### config.mk
export PLATFORM = asap7
export DESIGN_NAME = pipe_stage_skid
export DESIGN_NICKNAME = d
export VERILOG_FILES = /design/src/rtl/pipe_pkg.sv /design/src/rtl/pipe_skid_ctrl.sv /design/src/rtl/pipe_stage_skid.sv
export SDC_FILE = /design/constraint.sdc
export NUM_CORES = 1
export LEC_CHECK = 0
export BUFFER_PORTS_ARGS = -buffer_cell BUFx2_ASAP7_75t_R
export CAP_MARGIN = 20
export CELL_PAD_IN_SITES_DETAIL_PLACEMENT = 1
export CELL_PAD_IN_SITES_GLOBAL_PLACEMENT = 1
export CORE_MARGIN = 1
export CORE_UTILIZATION = 35
export CORNER = BC
export DETAILED_ROUTE_END_ITERATION = 16
export GPL_TIMING_DRIVEN = 0
export PLACE_DENSITY_LB_ADDON = 0.08
export SLEW_MARGIN = 20
export SYNTH_ARGS = -nofsm -noshare
export SYNTH_HDL_FRONTEND = slang
export SYNTH_SLANG_ARGS = --single-unit
### constraint.sdc
# times in ps, capacitances in fF
create_clock -name Clk -period 400 [get_ports Clk]
set_clock_uncertainty 15 [all_clocks]
set_input_delay 40 -clock Clk [delete_from_list [all_inputs] [get_ports Clk]]
set_output_delay 40 -clock Clk [all_outputs]
set_load 5 [all_outputs]
### src/rtl/pipe_pkg.sv
// Shared definitions for pipeline boundary registers: FSM state encoding,
// per-boundary widths, control/data field offsets and bubble encodings.
package pipe_pkg;

  typedef enum logic [1:0] {
    ST_EMPTY = 2'd0,
    ST_ONE   = 2'd1,
    ST_TWO   = 2'd2
  } state_e;

  localparam int unsigned ID_EX_CTRL_W = 12;
  localparam int unsigned ID_EX_DATA_W = 72;

  // Control field layout: ALU op in the low nibble, branch kind above it.
  localparam int unsigned CTRL_ALU_LSB = 0;
  localparam int unsigned CTRL_ALU_W   = 4;
  localparam int unsigned CTRL_BR_LSB  = 4;
  localparam int unsigned CTRL_BR_W    = 3;

  // Data field layout: PC occupies the lowest slot.
  localparam int unsigned DATA_PC_LSB  = 0;

  localparam logic [CTRL_ALU_W-1:0] NO_ALU_OP = '0;
  localparam logic [CTRL_BR_W-1:0]  NB        = '0;

  function automatic logic [ID_EX_CTRL_W-1:0] ctrl_bubble();
    logic [ID_EX_CTRL_W-1:0] c;
    c = '0;
    c[CTRL_ALU_LSB +: CTRL_ALU_W] = NO_ALU_OP;
    c[CTRL_BR_LSB +: CTRL_BR_W]   = NB;
    return c;
  endfunction

  localparam logic [ID_EX_CTRL_W-1:0] ID_EX_CTRL_RST = ctrl_bubble();
  localparam logic [ID_EX_DATA_W-1:0] ID_EX_DATA_RST = ID_EX_DATA_W'(1) << DATA_PC_LSB;

endpackage

### src/rtl/pipe_skid_ctrl.sv
// Handshake FSM for a pipeline stage: tracks held beats and issues payload
// load enables; carries no payload itself.
module pipe_skid_ctrl
  import pipe_pkg::*;
#(
  parameter bit SKID = 1'b1
) (
  input  logic       Clk,
  input  logic       Rst,
  input  logic       Pause,
  input  logic       Flush,
  input  logic       in_valid,
  input  logic       out_ready,
  output logic       in_ready,
  output logic       out_valid,
  output logic [1:0] occupancy,
  output logic       load_main_c,
  output logic       load_skid_c,
  output logic       move_skid_c,
  output logic       clr_main_c
);

  state_e state_q, state_d;
  logic   ready_ok;
  logic   in_fire;
  logic   out_fire;

  // Skid mode decides ready from state alone; bypass mode looks at out_ready.
  assign ready_ok  = SKID ? (state_q != ST_TWO) : (!out_valid || out_ready);
  assign in_ready  = Rst && ready_ok && !Pause && !Flush;
  assign out_valid = (state_q != ST_EMPTY);
  assign occupancy = state_q;
  assign in_fire   = in_valid && in_ready;
  assign out_fire  = out_valid && out_ready && !Pause && !Flush;

  always_ff @(posedge Clk or negedge Rst) begin
    if (!Rst) state_q <= ST_EMPTY;
    else      state_q <= state_d;
  end

  always_comb begin
    state_d     = state_q;
    load_main_c = 1'b0;
    load_skid_c = 1'b0;
    move_skid_c = 1'b0;
    clr_main_c  = 1'b0;
    if (Flush) begin
      state_d    = ST_EMPTY;
      clr_main_c = 1'b1;
    end else if (!Pause) begin
      case (state_q)
        ST_EMPTY: begin
          if (in_fire) begin
            load_main_c = 1'b1;
            state_d     = ST_ONE;
          end
        end
        ST_ONE: begin
          if (in_fire && out_fire) begin
            load_main_c = 1'b1;
          end else if (in_fire) begin
            load_skid_c = 1'b1;
            state_d     = ST_TWO;
          end else if (out_fire) begin
            clr_main_c  = 1'b1;
            state_d     = ST_EMPTY;
          end
        end
        ST_TWO: begin
          if (out_fire) begin
            move_skid_c = 1'b1;
            state_d     = ST_ONE;
          end
        end
        default: state_d = ST_EMPTY;
      endcase
    end
  end

endmodule

### src/rtl/pipe_stage_skid.sv
// Parametrised pipeline boundary register with valid/ready handshake, flush
// bubble, global pause and optional two-entry skid buffer.
module pipe_stage_skid
  import pipe_pkg::*;
#(
  parameter int unsigned       CTRL_W   = ID_EX_CTRL_W,
  parameter int unsigned       DATA_W   = ID_EX_DATA_W,
  parameter logic [CTRL_W-1:0] CTRL_RST = CTRL_W'(ID_EX_CTRL_RST),
  parameter logic [DATA_W-1:0] DATA_RST = DATA_W'(ID_EX_DATA_RST),
  parameter bit                SKID     = 1'b1
) (
  input  logic              Clk,
  input  logic              Rst,
  input  logic              Pause,
  input  logic              Flush,
  input  logic              in_valid,
  output logic              in_ready,
  input  logic [CTRL_W-1:0] in_ctrl,
  input  logic [DATA_W-1:0] in_data,
  output logic              out_valid,
  input  logic              out_ready,
  output logic [CTRL_W-1:0] out_ctrl,
  output logic [DATA_W-1:0] out_data,
  output logic [1:0]        occupancy
);

  logic              load_main_c;
  logic              load_skid_c;
  logic              move_skid_c;
  logic              clr_main_c;
  logic [CTRL_W-1:0] main_ctrl_q;
  logic [DATA_W-1:0] main_data_q;
  logic [CTRL_W-1:0] skid_ctrl_q;
  logic [DATA_W-1:0] skid_data_q;

  pipe_skid_ctrl #(
    .SKID (SKID)
  ) u_ctrl (
    .Clk         (Clk),
    .Rst         (Rst),
    .Pause       (Pause),
    .Flush       (Flush),
    .in_valid    (in_valid),
    .out_ready   (out_ready),
    .in_ready    (in_ready),
    .out_valid   (out_valid),
    .occupancy   (occupancy),
    .load_main_c (load_main_c),
    .load_skid_c (load_skid_c),
    .move_skid_c (move_skid_c),
    .clr_main_c  (clr_main_c)
  );

  // Head register: control drops to the bubble value whenever it empties,
  // data keeps its last value.
  always_ff @(posedge Clk or negedge Rst) begin
    if (!Rst) begin
      main_ctrl_q <= CTRL_RST;
      main_data_q <= DATA_RST;
    end else if (clr_main_c) begin
      main_ctrl_q <= CTRL_RST;
    end else if (load_main_c) begin
      main_ctrl_q <= in_ctrl;
      main_data_q <= in_data;
    end else if (move_skid_c) begin
      main_ctrl_q <= skid_ctrl_q;
      main_data_q <= skid_data_q;
    end
  end

  always_ff @(posedge Clk or negedge Rst) begin
    if (!Rst) begin
      skid_ctrl_q <= CTRL_RST;
      skid_data_q <= '0;
    end else if (load_skid_c) begin
      skid_ctrl_q <= in_ctrl;
      skid_data_q <= in_data;
    end
  end

  assign out_ctrl = main_ctrl_q;
  assign out_data = main_data_q;

endmodule

Yosys cells after proc, flatten, opt, wreduce, memory -nomap -nowiden
Cells that the tools add are included.

Flip-flop bits (word level): 170. Bits of input ports: 90. Word-level logic and storage cells: 61. Output and inout port bits: 88.

Equal/unequal tests: 8. Bitwise operators: 1. Reductions and logical operators: 16. Muxes and demuxes: 31.

Operator list (count): $mux W72 (2); $mux W12 (3); $mux W1 (17); $mux W2 (7); $logic_and A1 B1 Y1 (8); $ne A3 B2 Y1 const B (2); $pmux W2 S3 (1); $reduce_and A5 Y1 (1); $ne A4 B2 Y1 const B (1); $reduce_bool A2 Y1 (2); $ne A3 B3 Y1 const B (1); $reduce_bool A3 Y1 (1); $eq A2 B1 Y1 const B (1); $eq A2 B2 Y1 const B (1); $logic_not A1 Y1 (2); $logic_not A2 Y1 (1); $ne A2 B1 Y1 const B (1); $ne A2 B2 Y1 const B (1); $pmux W1 S2 (1); $reduce_and A2 Y1 (1); $not A1 Y1 (1).

Depth between registers and ports, before layout
Gate-level depths: netlist (run 1).

Depth in word-level cells: 12. Depth in mapped cells: 8. Gate-level depth less buffers: 4.

Hierarchy
A second synthesis (run 1) with hierarchy kept.

Cell total of the unflattened synthesis: 691. Area total of the unflattened synthesis: 113.374 sq um.

Modules (own cells, without submodules): pipe_stage_skid (cells each 663, sequential area each 63.685 sq um, area each 110.254 sq um, times used 1); pipe_skid_ctrl (cells each 28, sequential area each 0.758 sq um, area each 3.120 sq um, times used 1).

Worst setup path after synthesis (run 1)
No wires, ideal clock.

Kind: register to register. Start: register u_ctrl.state_q[0] (netlist: u_ctrl.occupancy[0]). End: register skid_ctrl_q[0]. Setup time: 14.6 ps. Period minus slack after synthesis: 209.5 ps. Arrival time: 179.8 ps. Setup slack: 190.5 ps. Data required time: 370.4 ps. Path buffers: 3. Cell stages (with the launch flop): 8. Cells stage by stage: DFFASRHQNx1 OR2x2 OR5x1 BUFx3 BUFx12f BUFx12f NAND2x1 OA21x2.

Longest elaborated chain between the ends: 10. Elaborated cells on any way between the ends: 16. Classes of those cells: 2 x eq/ne; 5 x mux; 9 x reduce/logical.

RTL lines: from (decl) (RTL line pipe_skid_ctrl.sv:23) `state_e state_q, state_d;`; from (signal assigned) (RTL line pipe_skid_ctrl.sv:38) `else state_q <= state_d;`; $ne A2 B2 Y1 (RTL line pipe_skid_ctrl.sv:29) `assign ready_ok = SKID ? (state_q != ST_TWO) : (!out_valid || out_ready);`; $logic_and A1 B1 Y1 (3 in series) (RTL line pipe_skid_ctrl.sv:30) `assign in_ready = Rst && ready_ok && !Pause && !Flush;`; $logic_and A1 B1 Y1 (RTL line pipe_skid_ctrl.sv:33) `assign in_fire = in_valid && in_ready;`; $mux W1 / $logic_and A1 B1 Y1 (equally long branches) (RTL line pipe_skid_ctrl.sv:61, pipe_skid_ctrl.sv:59); $mux W1 (RTL line pipe_skid_ctrl.sv:59) `if (in_fire && out_fire) begin`; $mux W1 * (RTL line pipe_skid_ctrl.sv:51) `case (state_q)`; $mux W1 * (RTL line pipe_skid_ctrl.sv:50) `end else if (!Pause) begin`; $mux W1 * (RTL line pipe_skid_ctrl.sv:47) `if (Flush) begin`; to (signal assigned) (RTL line pipe_stage_skid.sv:76) `skid_ctrl_q <= in_ctrl;`; to (decl) (RTL line pipe_stage_skid.sv:33) `logic [CTRL_W-1:0] skid_ctrl_q;`.

Every way passes the cells marked *; elsewhere a longest branch is shown, timed or not. A chain may end at the register's enable or synchronous reset.

Worst setup path in the final report (run 1)
Start: input Rst. End: output in_ready.

Longest elaborated chain between the ends: 3.

RTL lines: from (decl) (RTL line pipe_stage_skid.sv:13) `input logic Rst,`; $logic_and A1 B1 Y1 (3 in series) (RTL line pipe_skid_ctrl.sv:30); to (decl) (RTL line pipe_stage_skid.sv:17) `output logic in_ready,`.

No other way between the ends.

==> results.sh, run 1 <==
export IMPL_status="finished, final reports clean"
export IMPL_dr_pass1_iters=4
export IMPL_cp_end_kind="output pin"
export IMPL_clkPwrFrac=0.355
export IMPL_synthTopCellsByArea="DFFASRHQNx1, OA21x2, AO22x1"
export IMPL_dieHeight_um=20.2
export IMPL_arrival_ps=299
export IMPL_final_cells=1541
export IMPL_synth_top_area_share=0.558
export IMPL_ys_types=24
export IMPL_port_buffers=177
export IMPL_cts_buffer_depth=2
export IMPL_fp_row_count=67
export IMPL_synth_area_um2=116
export IMPL_worstPathMaxFanout=59
export IMPL_numCtsBuffers=17
export IMPL_die_w_um=20.2
export IMPL_drive_gt1_frac=0.453
export IMPL_routabilityCongestion=0.534
export IMPL_start_kind="primary input"
export IMPL_cts_resized=0
export IMPL_synth_top_cell_by_area="DFFASRHQNx1"
export IMPL_place_inst=1249
export IMPL_crit_slowest_cell="OA211x2"
export IMPL_clock_sinks=170
export IMPL_p_sw_frac=0.307
export IMPL_hold_buffers=257
export IMPL_drc_errors=0
export IMPL_viasPerCell=5.95
export IMPL_clk_pin_slew_worst_paths_ps=13
export IMPL_seq_area_frac_synth=0.558
export IMPL_worst_path_buf_inv=9
export IMPL_vdd_drop_max_mv=3.82
export IMPL_critPathKind="in2out"
export IMPL_max_stage_delay_ps=58
export IMPL_synth_common_cells="INVx1, DFFASRHQNx1, OA21x2"
export IMPL_grt_pass1_vias=9261
export IMPL_grt_first_pass_wirelength_um=4650
export IMPL_path_common_cell="BUFx2"
export IMPL_fmax_mhz=2830
export IMPL_required_ps=345
export IMPL_drv_slew=0
export IMPL_cap_violations=0
export IMPL_root_buffer="BUFx4"
export IMPL_final_hold_violation_count=0
export IMPL_min_path_type="in2reg"
export IMPL_m2Wirelength_um=1200
export IMPL_groute_usage_overall=0.0892
export IMPL_fillCellCount=2358
export IMPL_clk_latency_ps=64
export IMPL_cts_setup_buffers=0
export IMPL_overflow=0
export IMPL_start_util=0.352
export IMPL_grt_setup_unrepaired="no"
export IMPL_crit_chain="BUFx2, BUFx2, BUFx2, BUFx5, BUFx2, BUFx16f, BUFx16f, BUFx16f, OA211x2, BUFx2"
export IMPL_dieArea_um2=407
export IMPL_crit_family="buffers and inverters"
export IMPL_detail_route_antenna_nets=0
export IMPL_wl_m3_um=1410
export IMPL_p_sw_uw=529
export IMPL_slew_headroom=0.549
export IMPL_cts_htree_levels=4
export IMPL_ys_async_sr_fraction=1.00
export IMPL_power_internal_uw=1190
export IMPL_leakage_uw=0.0941
export IMPL_power_frac_comb=0.256
export IMPL_routed_top_layer="M5"
export IMPL_synth_ff_type="DFFASRHQNx1"
export IMPL_drt_wl_total_um=2900
export IMPL_syn_to_final_growth_pct=43.1
export IMPL_io_pins=178
export IMPL_wl_per_cell_um=1.88
export IMPL_wl_m4_um=190
export IMPL_pwr_density_cell_nw_per_um2=10400
export IMPL_grt_max_degree=60
export IMPL_setup_violations=0
export IMPL_insertedDiodeCount=0
export IMPL_fin_crit_ps=354
export IMPL_synthCells=766
export IMPL_hpwl_um=1970
export IMPL_synth_most_common_cell="INVx1"
export IMPL_cts_tree="built"
export IMPL_finalCritPeriodShare=0.885
export IMPL_avgSynthCellArea_um2=0.151
export IMPL_yosysWarnings=1
export IMPL_ys_seq_elements=170
export IMPL_vias=9162
export IMPL_worst_pin_slew_ps=144
export IMPL_drt_iter0_drc=134
export IMPL_holdWs_ps=8.20
export IMPL_p_seq_frac=0.389
export IMPL_coreArea_um2=328
export IMPL_nNetsFinal=1484
## worst min-delay path: cells and delay by family
kind            cells  cell delay (ps)
buf+inv             4               41
compound gates      2               18
## per-layer routing
layer | up-vias | global-route usage
M1 | 3554 | -
M2 | 5126 | 0.201
M3 | 378 | 0.183
M4 | 104 | 0.0268
M5 | 0 | 0.0255
M6 | 0 | 0
M7 | - | 0
## per-stage QoR
step	setup slack, ps	utilization	power (µW)	setup TNS (ps)	cell area (µm²)
after floorplan	191	-	934	0	123
after CTS	73.5	0.503	1730	0	165
after global routing	28.9	0.504	1780	0	165
after detailed placement	71.1	0.429	1070	0	141
final	46.1	0.504	1720	0	165
after global placement	-100	0.426	1070	-14865	140
## flip-flops by register name, indices dropped and copies added, names as in the netlist
signal	flops
skid_data_q	72
u_ctrl.occupancy	2
out_ctrl	12
out_data	72
skid_ctrl_q	12
## path summary, 6_finish.rpt
kind                                startpoint         endpoint  slack [ps]  depth (start not counted)
min                                 in_ctrl[6]      out_ctrl[6]           8                          6
max reg2reg                u_ctrl.occupancy[0]  skid_data_q[55]         156                          8
min in group asynchronous                  Rst     out_data[59]          18                          6
min reg2reg                       out_data[22]     out_data[22]          33                          2
max                                        Rst         in_ready          46                         10
max in group asynchronous                  Rst      out_data[0]         224                          8
## cells by family (layout without fill, tap and decap cells)
| group | count (synthesis) | count (layout) | share of synthesized area |
|---|---|---|---|
| flops | 170 | 170 | 0.558 |
| buf+inv | 223 | 695 | 0.108 |
| other cells | 1 | 170 | 0.000378 |
| compound gates | 270 | 270 | 0.254 |
| simple gates | 102 | 102 | 0.0795 |
## area by class of cell
type / instances / area (µm²) / area share
multi-input combinational: 372 / 38.5 / 0.233
tie: 170 / 7.44 / 0.0450
clock buffer: 25 / 5.00 / 0.0302
timing repair buffer: 440 / 32.9 / 0.199
buffer: 49 / 4.91 / 0.0297
sequential: 170 / 64.4 / 0.390
tap: 134 / 3.91 / 0.0236
inverter: 174 / 7.63 / 0.0461
clock inverter: 7 / 0.598 / 0.00362
## cell usage in the layout, fill, tap and decap left out, types with 16 or more instances in the layout
cell type,n
DFFASRHQNx1,170
INVx1,173
TIEHIx1,170
AO22x1,72
AO21x1,74
BUFx3,17
OA21x2,96
BUFx10,16
BUFx2,461
NAND2x1,86
## power groups by stage
stage               Sequential [µW]  Combinational (µW)  Clock, µW
floorplan                       678                 256          0
global placement                687                 379          0
detailed placement              682                 384          0
CTS                             670                 443        622
global route                    673                 463        640
finish                          669                 440        611
No activity file was read; power rests on OpenSTA's default activity.
==> run 2, diff against run 1 <==
ABC_AREA = 1   (was unset)
==> run 2 against run 1 <==
Compared with the run above:
- combinational power rose to 2.7 times the previous value
- critical path type is now in2reg
- total power increased by 79%
- highest routed layer unchanged
- largest cell class unchanged
- die area grew 10%
- wire length up 12%
==> results.sh, run 2 <==
export IMPL_status="finished, final reports clean"
export IMPL_drive_gt1_frac=0.366
export IMPL_worstPathMaxFanout=66
export IMPL_grt_max_degree=67
export IMPL_tns_ps=0
export IMPL_fin_crit_ps=295
export IMPL_preCtsSetupSlack_ps=55.5
export IMPL_groute_usage_overall=0.0906
export IMPL_post_route_util=0.502
export IMPL_synth_area_um2=129
export IMPL_worst_pin_slew_ps=165
export IMPL_cts_resized=0
export IMPL_ys_types=23
export IMPL_layout_setup_ws_ps=105
export IMPL_io_pins=178
export IMPL_root_buffer="BUFx4"
export IMPL_vias=10100
export IMPL_dieHeight_um=21.2
export IMPL_clk_pin_slew_worst_paths_ps=13
export IMPL_synth_ff_type="DFFASRHQNx1"
export IMPL_drv_slew=0
export IMPL_finalPower_uw=3080
export IMPL_hpwl_um=2170
export IMPL_cts_buffer_depth=2
export IMPL_fp_row_count=70
export IMPL_synthTopCellsByArea="DFFASRHQNx1, OAI21x1, AOI21x1"
export IMPL_coreArea_um2=361
export IMPL_synth_common_cells="INVx1, DFFASRHQNx1, OAI21x1"
export IMPL_port_buffers=177
export IMPL_cts_tree="built"
export IMPL_seq_area_frac_synth=0.501
export IMPL_numCtsBuffers=17
export IMPL_synth_top_area_share=0.501
export IMPL_m2Wirelength_um=1320
export IMPL_avgSynthCellArea_um2=0.143
export IMPL_arrival_ps=335
export IMPL_final_hold_violation_count=0
export IMPL_insertedDiodeCount=0
export IMPL_ys_async_sr_fraction=1.00
export IMPL_dieArea_um2=449
export IMPL_cts_htree_levels=4
export IMPL_slew_headroom=0.485
export IMPL_final_cell_mix="BUFx2, INVx1, DFFASRHQNx1, TIEHIx1, OAI21x1"
export IMPL_synth_most_common_cell="INVx1"
export IMPL_syn_to_final_growth_pct=40.8
export IMPL_die_w_um=21.2
export IMPL_clock_sinks=170
export IMPL_min_path_type="in2reg"
export IMPL_wl_per_cell_um=1.88
export IMPL_grt_setup_unrepaired="no"
export IMPL_clk_latency_ps=64
export IMPL_synthCells=901
export IMPL_leakage_uw=0.0861
export IMPL_drt_iter0_drc=114
export IMPL_grt_pass1_vias=10300
export IMPL_detail_route_antenna_nets=0
export IMPL_synth_top_cell_by_area="DFFASRHQNx1"
export IMPL_start_kind="primary input"
export IMPL_wl_m3_um=1610
export IMPL_required_ps=440
export IMPL_worstHoldPathCells=5
export IMPL_grt_first_pass_wirelength_um=5220
export IMPL_wl_m4_um=185
export IMPL_drc_errors=0
export IMPL_drt_wl_total_um=3230
export IMPL_ys_seq_elements=170
export IMPL_final_common_cell="BUFx2"
export IMPL_rr_worst_depth=11
export IMPL_pwr_density_cell_nw_per_um2=17000
export IMPL_routabilityCongestion=0.542
export IMPL_overflow=0
export IMPL_finalCritPeriodShare=0.738
export IMPL_setup_violations=0
export IMPL_cap_violations=0
export IMPL_fmax_mhz=3390
export IMPL_cp_end_kind="flip-flop"
export IMPL_nNetsFinal=1660
export IMPL_yosysWarnings=1
export IMPL_viasPerCell=5.88
export IMPL_vdd_drop_max_mv=4.29
export IMPL_fillCellCount=2606
export IMPL_start_util=0.356
export IMPL_critPathKind="in2reg"
export IMPL_dr_pass1_iters=3
## run 2: cell types whose count changed in the layout (fill, tap and decap cells not counted), moves of 14 or more
cell,delta
OA21x2,-96
NAND3x1,+16
AO21x1,+24
NAND2x1,-57
NOR2x1,+90
BUFx2,+53
AO22x1,-72
OAI21x1,+159
AOI21x1,+76
INVx1,+16
OA211x2,-14
## run 2: where the power goes
| group | switching [µW] | total [µW] | internal [µW] | leakage (µW) |
|---|---|---|---|---|
| Clock | 255 | 598 | 343 | 0.00498 |
| Sequential | 210 | 1270 | 1070 | 0.0197 |
| Combinational | 714 | 1200 | 489 | 0.0614 |
| Total | 1180 | 3080 | 1900 | 0.0861 |
## run 2: layout make-up
cell class	instances	area, µm²	share of cell area
multi-input combinational	482	50.8	0.280
clock buffer	25	4.80	0.0265
tap	140	4.08	0.0225
sequential	170	64.4	0.356
clock inverter	7	0.627	0.00346
buffer	54	4.90	0.0270
tie	170	7.44	0.0410
inverter	194	8.59	0.0474
timing repair buffer	481	35.6	0.196
## run 2: cells by family (layout without fill, tap and decap cells)
logic type / count (synthesis) / after routing / share of synthesized area
simple gates: 148 / 148 / 0.114
flops: 170 / 170 / 0.501
compound gates: 334 / 334 / 0.280
other cells: 1 / 170 / 0.000340
buf+inv: 248 / 761 / 0.105
## run 2: worst max-delay path, cell delays in order
cell and delay (ps):
BUFx2 11, BUFx2 12, BUFx2 12, BUFx5 17, BUFx16f 17, BUFx16f 28, INVx1 15, AOI21x1 10
NAND3x1 18, NOR2x2 26, NAND2x2 28, BUFx3 31, BUFx3 27, OAI21x1 10
## run 2: worst paths after layout
path,slack (ps),from,endpoint
worst max-delay path,105,Rst,skid_data_q[65]
worst min-delay path,5,Flush,u_ctrl.occupancy[0]
worst max register to register,129,u_ctrl.occupancy[1],out_data[62]
worst min register to register,23,out_data[34],out_data[34]
max in group asynchronous,269,Rst,out_data[0]
min in group asynchronous,11,Rst,skid_data_q[7]
## run 2: metrics by stage
stage / hold slack, ps / cells / cell area, µm²
2_1_floorplan: -0.792 / 1070 / 136
3_3_place_gp: 22.8 / 1387 / 153
3_5_place_dp: 23.1 / 1389 / 154
4_1_cts: -16.4 / 1707 / 180
5_1_grt: 3.48 / 1723 / 181
6_report: 5.38 / 1723 / 181
## run 2: what timing repair did
item / 4_1_cts / 5_1_grt
endpoints found under the hold margin: 220 / 18
setup buffers: 0 / 0
hold buffers: 286 / 16
## run 2: metal layers
layer  part of all wire  vias to the layer above  global-route usage
M5                0.037                        0              0.0276
M7                    0                        -                   0
M3                 0.50                      402               0.186
M1                    -                     3985                   -
M4                0.057                      107              0.0255
M2                 0.41                     5637               0.203
M6                    0                        0                   0
